==> config.mk <==
export PLATFORM = asap7
export DESIGN_NAME = snow64_bfloat16_vec_mul_seq_flat
export DESIGN_NICKNAME = d
export VERILOG_FILES = /design/src/rtl/snow64_bfloat16_vec_mul_seq_if.sv /design/src/rtl/snow64_bfloat16_vec_mul_seq.sv /design/src/flat_wrapper.sv
export SDC_FILE = /design/constraint.sdc
export NUM_CORES = 2
export LEC_CHECK = 0
export ABC_CLOCK_PERIOD_IN_PS = 3280
export BUFFER_PORTS_ARGS = -buffer_cell BUFx4_ASAP7_75t_R
export CAP_MARGIN = 20
export CELL_PAD_IN_SITES_DETAIL_PLACEMENT = 0
export CELL_PAD_IN_SITES_GLOBAL_PLACEMENT = 1
export CORE_MARGIN = 1.2
export CORE_UTILIZATION = 40
export CORNER = BC
export CTS_CLUSTER_SIZE = 12
export DETAILED_ROUTE_END_ITERATION = 12
export HOLD_SLACK_MARGIN = 15.0
export PLACE_DENSITY = 0.74
export SLEW_MARGIN = 0
export SYNTH_ARGS = -nofsm -noshare
export SYNTH_HDL_FRONTEND = slang
export SYNTH_SLANG_ARGS = --single-unit
==> constraint.sdc <==
# times in ps, capacitances in fF
create_clock -name clk -period 3280 [get_ports clk]
set_clock_uncertainty 10 [all_clocks]
set_input_delay 328 -clock clk [delete_from_list [all_inputs] [get_ports clk]]
set_output_delay 328 -clock clk [all_outputs]
set_load 3 [all_outputs]
==> src/rtl/snow64_bfloat16_vec_mul_seq_if.sv <==
// Handshake bundle between the vector issue logic / scalar multiplier and the lane sequencer.
// master is the environment (command source plus multiplier), slave is the sequencer.
interface snow64_bfloat16_vec_mul_seq_if #(
  parameter int NUM_LANES  = 16,
  parameter int LANE_WIDTH = 16
);
  localparam int VEC_WIDTH = NUM_LANES * LANE_WIDTH;

  logic                   in_start;
  logic [VEC_WIDTH-1:0]   in_a;
  logic [VEC_WIDTH-1:0]   in_b;
  logic [NUM_LANES-1:0]   in_lane_mask;
  logic                   in_b_broadcast;
  logic                   out_can_accept_cmd;
  logic                   out_data_valid;
  logic [VEC_WIDTH-1:0]   out_data;
  logic                   mul_start;
  logic [LANE_WIDTH-1:0]  mul_a;
  logic [LANE_WIDTH-1:0]  mul_b;
  logic                   mul_data_valid;
  logic                   mul_can_accept_cmd;
  logic [LANE_WIDTH-1:0]  mul_data;

  modport master (
    output in_start, in_a, in_b, in_lane_mask, in_b_broadcast,
    output mul_data_valid, mul_can_accept_cmd, mul_data,
    input  out_can_accept_cmd, out_data_valid, out_data,
    input  mul_start, mul_a, mul_b
  );

  modport slave (
    input  in_start, in_a, in_b, in_lane_mask, in_b_broadcast,
    input  mul_data_valid, mul_can_accept_cmd, mul_data,
    output out_can_accept_cmd, out_data_valid, out_data,
    output mul_start, mul_a, mul_b
  );
endinterface

==> src/rtl/snow64_bfloat16_vec_mul_seq.sv <==
// Issues the active bfloat16 lanes of one vector op to a scalar multiplier and gathers the products.
// Latency: 1 cycle per skipped lane, issue + multiplier response per active lane, +1; stalls while the multiplier is busy.
module snow64_bfloat16_vec_mul_seq #(
  parameter int NUM_LANES  = 16,
  parameter int LANE_WIDTH = 16
) (
  input  logic                          clk,
  input  logic                          rst,
  snow64_bfloat16_vec_mul_seq_if.slave  bus
);
  localparam int LANE_IDX_W = $clog2(NUM_LANES);
  localparam int VEC_WIDTH  = NUM_LANES * LANE_WIDTH;

  typedef enum logic [1:0] {IDLE, ISSUE, WAIT, DONE} state_t;

  state_t                  state;
  logic [LANE_IDX_W-1:0]   lane;
  logic [NUM_LANES-1:0]    mask_q;
  logic [LANE_WIDTH-1:0]   a_q   [NUM_LANES];
  logic [LANE_WIDTH-1:0]   b_q   [NUM_LANES];
  logic [LANE_WIDTH-1:0]   res_q [NUM_LANES];
  logic                    wait_first;
  logic                    can_accept_q;
  logic                    data_valid_q;
  logic                    mul_start_q;
  logic [LANE_WIDTH-1:0]   mul_a_q;
  logic [LANE_WIDTH-1:0]   mul_b_q;
  logic [VEC_WIDTH-1:0]    res_flat;

  wire last_lane = (lane == LANE_IDX_W'(NUM_LANES - 1));

  always_ff @(posedge clk or posedge rst) begin
    if (rst) begin
      state        <= IDLE;
      lane         <= '0;
      mask_q       <= '0;
      wait_first   <= 1'b0;
      can_accept_q <= 1'b1;
      data_valid_q <= 1'b0;
      mul_start_q  <= 1'b0;
      mul_a_q      <= '0;
      mul_b_q      <= '0;
      for (int i = 0; i < NUM_LANES; i++) begin
        a_q[i]   <= '0;
        b_q[i]   <= '0;
        res_q[i] <= '0;
      end
    end else begin
      mul_start_q  <= 1'b0;
      data_valid_q <= 1'b0;
      case (state)
        IDLE: begin
          if (bus.in_start) begin
            // Result starts as A so skipped lanes pass A through untouched.
            for (int i = 0; i < NUM_LANES; i++) begin
              a_q[i]   <= bus.in_a[i*LANE_WIDTH +: LANE_WIDTH];
              res_q[i] <= bus.in_a[i*LANE_WIDTH +: LANE_WIDTH];
              b_q[i]   <= bus.in_b_broadcast ? bus.in_b[LANE_WIDTH-1:0]
                                             : bus.in_b[i*LANE_WIDTH +: LANE_WIDTH];
            end
            mask_q       <= bus.in_lane_mask;
            lane         <= '0;
            can_accept_q <= 1'b0;
            state        <= ISSUE;
          end
        end
        ISSUE: begin
          if (!mask_q[lane]) begin
            if (last_lane) state <= DONE;
            else           lane  <= lane + LANE_IDX_W'(1);
          end else if (bus.mul_can_accept_cmd) begin
            mul_start_q <= 1'b1;
            mul_a_q     <= a_q[lane];
            mul_b_q     <= b_q[lane];
            wait_first  <= 1'b1;
            state       <= WAIT;
          end
        end
        WAIT: begin
          // The multiplier's valid flag is still the previous result until it sees our start.
          if (wait_first) begin
            wait_first <= 1'b0;
          end else if (bus.mul_data_valid) begin
            res_q[lane] <= bus.mul_data;
            if (last_lane) begin
              state <= DONE;
            end else begin
              lane  <= lane + LANE_IDX_W'(1);
              state <= ISSUE;
            end
          end
        end
        DONE: begin
          data_valid_q <= 1'b1;
          can_accept_q <= 1'b1;
          state        <= IDLE;
        end
        default: state <= IDLE;
      endcase
    end
  end

  always_comb begin
    res_flat = '0;
    for (int i = 0; i < NUM_LANES; i++) begin
      res_flat[i*LANE_WIDTH +: LANE_WIDTH] = res_q[i];
    end
  end

  assign bus.out_can_accept_cmd = can_accept_q;
  assign bus.out_data_valid     = data_valid_q;
  assign bus.out_data           = res_flat;
  assign bus.mul_start          = mul_start_q;
  assign bus.mul_a              = mul_a_q;
  assign bus.mul_b              = mul_b_q;
endmodule

==> src/flat_wrapper.sv <==
// flat-port wrapper written by rule: the top's interface ports become plain ports
module snow64_bfloat16_vec_mul_seq_flat 
#(
  parameter int NUM_LANES  = 16,
  parameter int LANE_WIDTH = 16
)
  (clk, rst, bus_in_start, bus_in_a, bus_in_b, bus_in_lane_mask, bus_in_b_broadcast, bus_mul_data_valid, bus_mul_can_accept_cmd, bus_mul_data, bus_out_can_accept_cmd, bus_out_data_valid, bus_out_data, bus_mul_start, bus_mul_a, bus_mul_b);
  snow64_bfloat16_vec_mul_seq_if #(.NUM_LANES(NUM_LANES), .LANE_WIDTH(LANE_WIDTH)) bus_i ();
  input  logic clk;
  input  logic rst;
  input wire logic [$bits(bus_i.in_start)-1:0] bus_in_start;
  input wire logic [$bits(bus_i.in_a)-1:0] bus_in_a;
  input wire logic [$bits(bus_i.in_b)-1:0] bus_in_b;
  input wire logic [$bits(bus_i.in_lane_mask)-1:0] bus_in_lane_mask;
  input wire logic [$bits(bus_i.in_b_broadcast)-1:0] bus_in_b_broadcast;
  input wire logic [$bits(bus_i.mul_data_valid)-1:0] bus_mul_data_valid;
  input wire logic [$bits(bus_i.mul_can_accept_cmd)-1:0] bus_mul_can_accept_cmd;
  input wire logic [$bits(bus_i.mul_data)-1:0] bus_mul_data;
  output wire logic [$bits(bus_i.out_can_accept_cmd)-1:0] bus_out_can_accept_cmd;
  output wire logic [$bits(bus_i.out_data_valid)-1:0] bus_out_data_valid;
  output wire logic [$bits(bus_i.out_data)-1:0] bus_out_data;
  output wire logic [$bits(bus_i.mul_start)-1:0] bus_mul_start;
  output wire logic [$bits(bus_i.mul_a)-1:0] bus_mul_a;
  output wire logic [$bits(bus_i.mul_b)-1:0] bus_mul_b;
  assign bus_i.in_start = bus_in_start;
  assign bus_i.in_a = bus_in_a;
  assign bus_i.in_b = bus_in_b;
  assign bus_i.in_lane_mask = bus_in_lane_mask;
  assign bus_i.in_b_broadcast = bus_in_b_broadcast;
  assign bus_i.mul_data_valid = bus_mul_data_valid;
  assign bus_i.mul_can_accept_cmd = bus_mul_can_accept_cmd;
  assign bus_i.mul_data = bus_mul_data;
  assign bus_out_can_accept_cmd = bus_i.out_can_accept_cmd;
  assign bus_out_data_valid = bus_i.out_data_valid;
  assign bus_out_data = bus_i.out_data;
  assign bus_mul_start = bus_i.mul_start;
  assign bus_mul_a = bus_i.mul_a;
  assign bus_mul_b = bus_i.mul_b;
  snow64_bfloat16_vec_mul_seq #(.NUM_LANES(NUM_LANES), .LANE_WIDTH(LANE_WIDTH)) u_core (.clk(clk), .rst(rst), .bus(bus_i));
endmodule
======== After elaboration in Yosys (flattened, before gate mapping) ========
Cells that the tools add are included.
storage, ports and cells
  logic and storage cells ................. 140
  input bits .............................. 550
  register bits after elaboration ......... 826
  output and inout port bits .............. 291
operators by class
  bitwise gates (word level) .............. 1
  $lt $le $gt $ge ......................... 3
  reduce and logical (&&, ||, !) cells .... 13
  eq/ne operators ......................... 12
  muxes and demuxes ....................... 53
  add/subtract/negate cells ............... 1
operators by type and width
  kind                   count
  $mux W256              3
  $pmux W256 S2          1
  $mux W16               20
  $bwmux W256            1
  $bmux W16 S4           2
  $demux W16 S4          1
  $mux W4                5
  $mux W2                7
  $pmux W4 S3            1
  $ne A2 B2 Y1 const B   5
  $reduce_and A5 Y1      2
  $mux W1                8
  $pmux W2 S4            1
  $reduce_and A3 Y1      2
  $reduce_bool A2 Y1     3
  $ge A5 B5 Y1 const B   1
  $lt A4 B5 Y1 const B   1
  $lt A5 B1 Y1 const B   1
  $not A4 Y5             1
  $add A4 B1 Y4 const B  1
  $bmux W1 S4            1
  $eq A2 B2 Y1 const B   2
  $eq A4 B4 Y1 const B   1
  $pmux W1 S2            2
  9 further kinds        10

======== Depth between registers and ports, before layout ========
  word-level depth ........................ 9
  mapped depth ............................ 10
  gate-level depth less buffers ........... 6

======== Least setup slack after synthesis ========
Ideal clock, no wire load.
  path kind ............................... input -> register
  start ................................... input port bus_in_start
  end ..................................... register u_core.res_q (netlist bit u_core.bus.out_data[149])
  path buffers ............................ 2
  path slack .............................. 2769.8 ps
  required time ........................... 3264.8 ps
  cell stages on the path ................. 8
  setup time .............................. 5.2 ps
  data arrival time ....................... 495.0 ps
  cells stage by stage .................... NAND2x1 OA211x2 NOR2x2 BUFx3 OAI21x1 BUFx2 AO221x1 OA21x2
on the way
  longest elaborated chain between the ends .. 2
RTL lines
  item                                line                               RTL
  start, declared                     flat_wrapper.sv:11                 input wire logic [$bits(bus_i.in_start)-1:0] bus_in_start;
  $ne A2 B2 Y1 (no source line)       --
  $reduce_and A4 Y1 (no source line)  --
  end signal, assigned by index       snow64_bfloat16_vec_mul_seq.sv:57  res_q[i] <= bus.in_a[i*LANE_WIDTH +: LANE_WIDTH];
  end signal, assigned by index       snow64_bfloat16_vec_mul_seq.sv:84  res_q[lane] <= bus.mul_data;
  end, declared                       snow64_bfloat16_vec_mul_seq.sv:21  logic [LANE_WIDTH-1:0] res_q [NUM_LANES];
Every way passes these cells.
A chain may end at the register's enable or synchronous reset.

======== Worst setup path in the final report ========
  start ................................... input port bus_in_start
  end ..................................... register u_core.a_q[44] (netlist name)
on the way
  longest elaborated chain between the ends .. 1
RTL lines
  item                                line                               RTL
  $reduce_and A2 Y1 (no source line)  --
  end signal, assigned by index       snow64_bfloat16_vec_mul_seq.sv:56  a_q[i] <= bus.in_a[i*LANE_WIDTH +: LANE_WIDTH];
  end, declared                       snow64_bfloat16_vec_mul_seq.sv:19  logic [LANE_WIDTH-1:0] a_q [NUM_LANES];
Every way passes these cells.

==> results.sh <==
export IMPL_worst_path_buf_inv=4
export IMPL_layout_drive_gt1_share_pct=35.6
export IMPL_busiest_layer="M2"
export IMPL_hold_buffers=0
export IMPL_drv_cap=0
export IMPL_drt_initial_drc_count=1879
export IMPL_finalNonFillerCells=6281
export IMPL_crit_path_max_fanout=88
export IMPL_hold_path_startpoint="u_core.b_q[20]"
export IMPL_vias=51900
export IMPL_crit_type="primary input to flop"
export IMPL_synth_sequential_area_ratio_pct=48.6
export IMPL_p_leak_nw=391
export IMPL_initial_core_util_pct=40.2
export IMPL_fin_util_pct=48.6
export IMPL_routed_wl_mm=21.9
export IMPL_m3_usage_pct=28.0
export IMPL_syn_area_sq_um=644
export IMPL_m4_usage_pct=5.21
export IMPL_rsz0062_at_grt="no"
export IMPL_die_area_sq_mm=0.00181
export IMPL_fillers=8404
export IMPL_fin_nets=6455
export IMPL_period_needed_ps=757
export IMPL_p_per_area_mw_per_mm2=3020
export IMPL_r2r_end="u_core.bus.mul_b[1]"
export IMPL_tightest_slew_ps=424
export IMPL_worstPathRequired_ps=3331
export IMPL_grt_max_degree=147
export IMPL_grtUsagem2_pct=31.8
export IMPL_r2r_setup_slack_ps=2564
export IMPL_cts_path_max_buffers=3
export IMPL_area_delta_synth_final_pct=20.8
export IMPL_place_inst=6190
export IMPL_insertedDiodeCount=0
export IMPL_crit_chain="BUFx4 > NAND2x2 > OR2x6 > BUFx6f > BUFx16f > BUFx6f > NAND2x1 > OA21x2"
export IMPL_grt_pass1_wl_mm=30.2
export IMPL_grt_ovfl_total=0
export IMPL_critPathTopFamily="buffers and inverters"
export IMPL_path_common_cell="BUFx6f"
export IMPL_yosysUniqueCellTypes=32
export IMPL_maxSlewHeadroom_pct=-32.4
export IMPL_cp_end_kind="flop"
export IMPL_whs_path_depth=1
export IMPL_worst_ir_drop_vdd_mv=0.925
export IMPL_yosysWarnings=1
export IMPL_syn_inst=4526
export IMPL_start_kind="primary input"
export IMPL_first_pass_iters=5
export IMPL_grtUsageTotal_pct=14.0
export IMPL_critPathSlowestCell="BUFx6f"
export IMPL_rows=148
export IMPL_ant_nets=0
export IMPL_port_buffers=840
export IMPL_grt_pass1_vias=43500
export IMPL_timing_fmax_mhz=1320
export IMPL_wl_per_cell_um=3.49
export IMPL_cts_made_buffers=78
export IMPL_core_area_sq_mm=0.00160
export IMPL_post_route_period_util_pct=23.1
export IMPL_avgSynthCellArea_sq_um=0.142
export IMPL_root_buffer="BUFx8"
export IMPL_postCtsSetupRepairBufs=0
export IMPL_clkLatencyLatePin_ps=83
export IMPL_dp_hpwl_mm=15.5
export IMPL_clkSinkCount=826
export IMPL_hold_viol=0
export IMPL_cts_tree="built"
export IMPL_finalPower_mw=2.35
export IMPL_tns_ps=0
export IMPL_ctsHtreeMaxLevel=3
export IMPL_ctsResizeCount=0
export IMPL_drc=0
export IMPL_ys_ff_latch=826
export IMPL_r2r_start="u_core.lane[1]"
export IMPL_io_pins=841
export IMPL_setup_violations_final=0
export IMPL_status="finished with violations"
export IMPL_hold_class="flop to flop"
export IMPL_cpPeakStageDelay_ps=65
export IMPL_path_clk_slew_ps=9
export IMPL_fp_dieW_um=42.5
export IMPL_ff2ff_path_depth=9
export IMPL_routabilityCongestion=0.594
export IMPL_violations="slew limit"
export IMPL_worst_hold_path_endpoint="u_core.b_q[20]"
export IMPL_vias_per_cell=8.26
export IMPL_die_h_um=42.5
export IMPL_critPathArrivalTime_ps=809
export IMPL_slew_violations=133
==> logic make-up (layout without fill, tap and decap cells) <==
| kind of cell | Yosys count | after routing | synth area share [%] |
|---|---|---|---|
| AND/OR/NAND/NOR | 853 | 853 | 11.7 |
| AO/OA/AOI/OAI | 1634 | 1634 | 29.5 |
| buffers and inverters | 1212 | 1771 | 10.2 |
| flip-flops | 826 | 826 | 48.6 |
| other | 1 | 826 | 0.00679 |
==> report_power, final <==
part | switching (mW) | leakage (nW) | internal, mW
Sequential | 0.114 | 101 | 0.685
Combinational | 0.583 | 264 | 0.599
Clock | 0.152 | 25.5 | 0.215
Total | 0.848 | 391 | 1.50
==> worst register-to-register path: stages (launching register included) <==
cell	delay, ps
DFFASRHQNx1	113
BUFx6f	65
BUFx6f	62
BUFx6f	132
NAND2x1	91
OA211x2	28
NOR3x1	15
OR5x1	77
INVx3	62
OA21x2	40
==> through the flow <==
| step | hold slack [ps] | instance area [sq um] | setup slack [ps] |
|---|---|---|---|
| 6_report | 29.3 | 778 | 2523 |
| 3_3_place_gp | 29.2 | 751 | 2482 |
| 3_5_place_dp | 29.3 | 751 | 2480 |
| 4_1_cts | 29.5 | 776 | 2574 |
| 5_1_grt | 30.3 | 778 | 2543 |
| 2_1_floorplan | 28.0 | 680 | 819 |
==> per-layer routing <==
layer | vias up | wire (um)
M1 | 17400 | -
M2 | 29100 | 7230
M3 | 4690 | 10500
M4 | 688 | 3290
M5 | 6 | 924
M6 | 0 | 8
M7 | - | 0
==> how the worst max path moves through the flow <==
stage          depth (start not counted)                             to            from  slack (ps)
2_1_floorplan                          1  u_core.bus.out_can_accept_cmd             rst         819
3_3_place_gp                           6              u_core.mask_q[10]    bus_in_start        2482
3_5_place_dp                           6              u_core.mask_q[10]    bus_in_start        2480
4_1_cts                                8            u_core.bus.mul_b[3]  u_core.lane[1]        2574
5_1_grt                                8               u_core.mask_q[9]    bus_in_start        2543
6_report                               8                 u_core.a_q[44]    bus_in_start        2523
==> placed cells by master (no fill, tap or decap), drive strengths merged, types with 5 or more instances in the layout <==
cell type	instances
AND3	94
NAND2	442
OA21	596
AO221	256
OA211	502
AOI21	241
OR3	291
OAI21	18
TIEHI	826
AO21	7
AOI211	5
INV	804
DFFASRHQN	826
AND2	16
BUF	965
==> Yosys cell counts, drive strengths merged <==
master     number  area, sq um
OR3           291         25.5
NAND2         442         38.7
AND2           16         1.52
BUF           409         30.5
OR2             2        0.175
OA33            2        0.292
AND3           94         8.34
AO211           4        0.933
TIEHI           1       0.0437
OR5             1        0.117
NOR3            2        0.321
INV           803         35.2
AO221         256         37.3
DFFASRHQN     826          313
AOI21         241         28.1
NOR2            4        0.408
OA21          596         60.8
AOI211          5        0.875
AO32            2        0.233
AO33            1        0.146
OR4             1        0.102
OAI21          18         2.10
AO21            7        0.612
OA211         502         58.6
==> flip-flops by register name, summed over array words and instances (netlist names) <==
signal	cells
u_core.bus.out_data_valid	1
u_core.bus.out_data	256
u_core.bus.mul_a	16
u_core.bus.out_can_accept_cmd	1
u_core.b_q	256
u_core.state	2
u_core.lane	4
u_core.wait_first	1
u_core.a_q	256
u_core.bus.mul_start	1
u_core.mask_q	16
u_core.bus.mul_b	16
==> layout make-up <==
type	instances	area (sq um)	share of cell area (%)
Sequential cell	826	313	40.2
Multi-Input combinational cell	2487	265	34.1
Timing Repair Buffer	883	91.6	11.8
Tie cell	826	36.1	4.64
Inverter	803	35.3	4.53
Clock buffer	82	24.8	3.19
Tap cell	371	10.8	1.39
Clock inverter	3	0.904	0.116
Note: power is estimated with default switching activity, not from simulation.
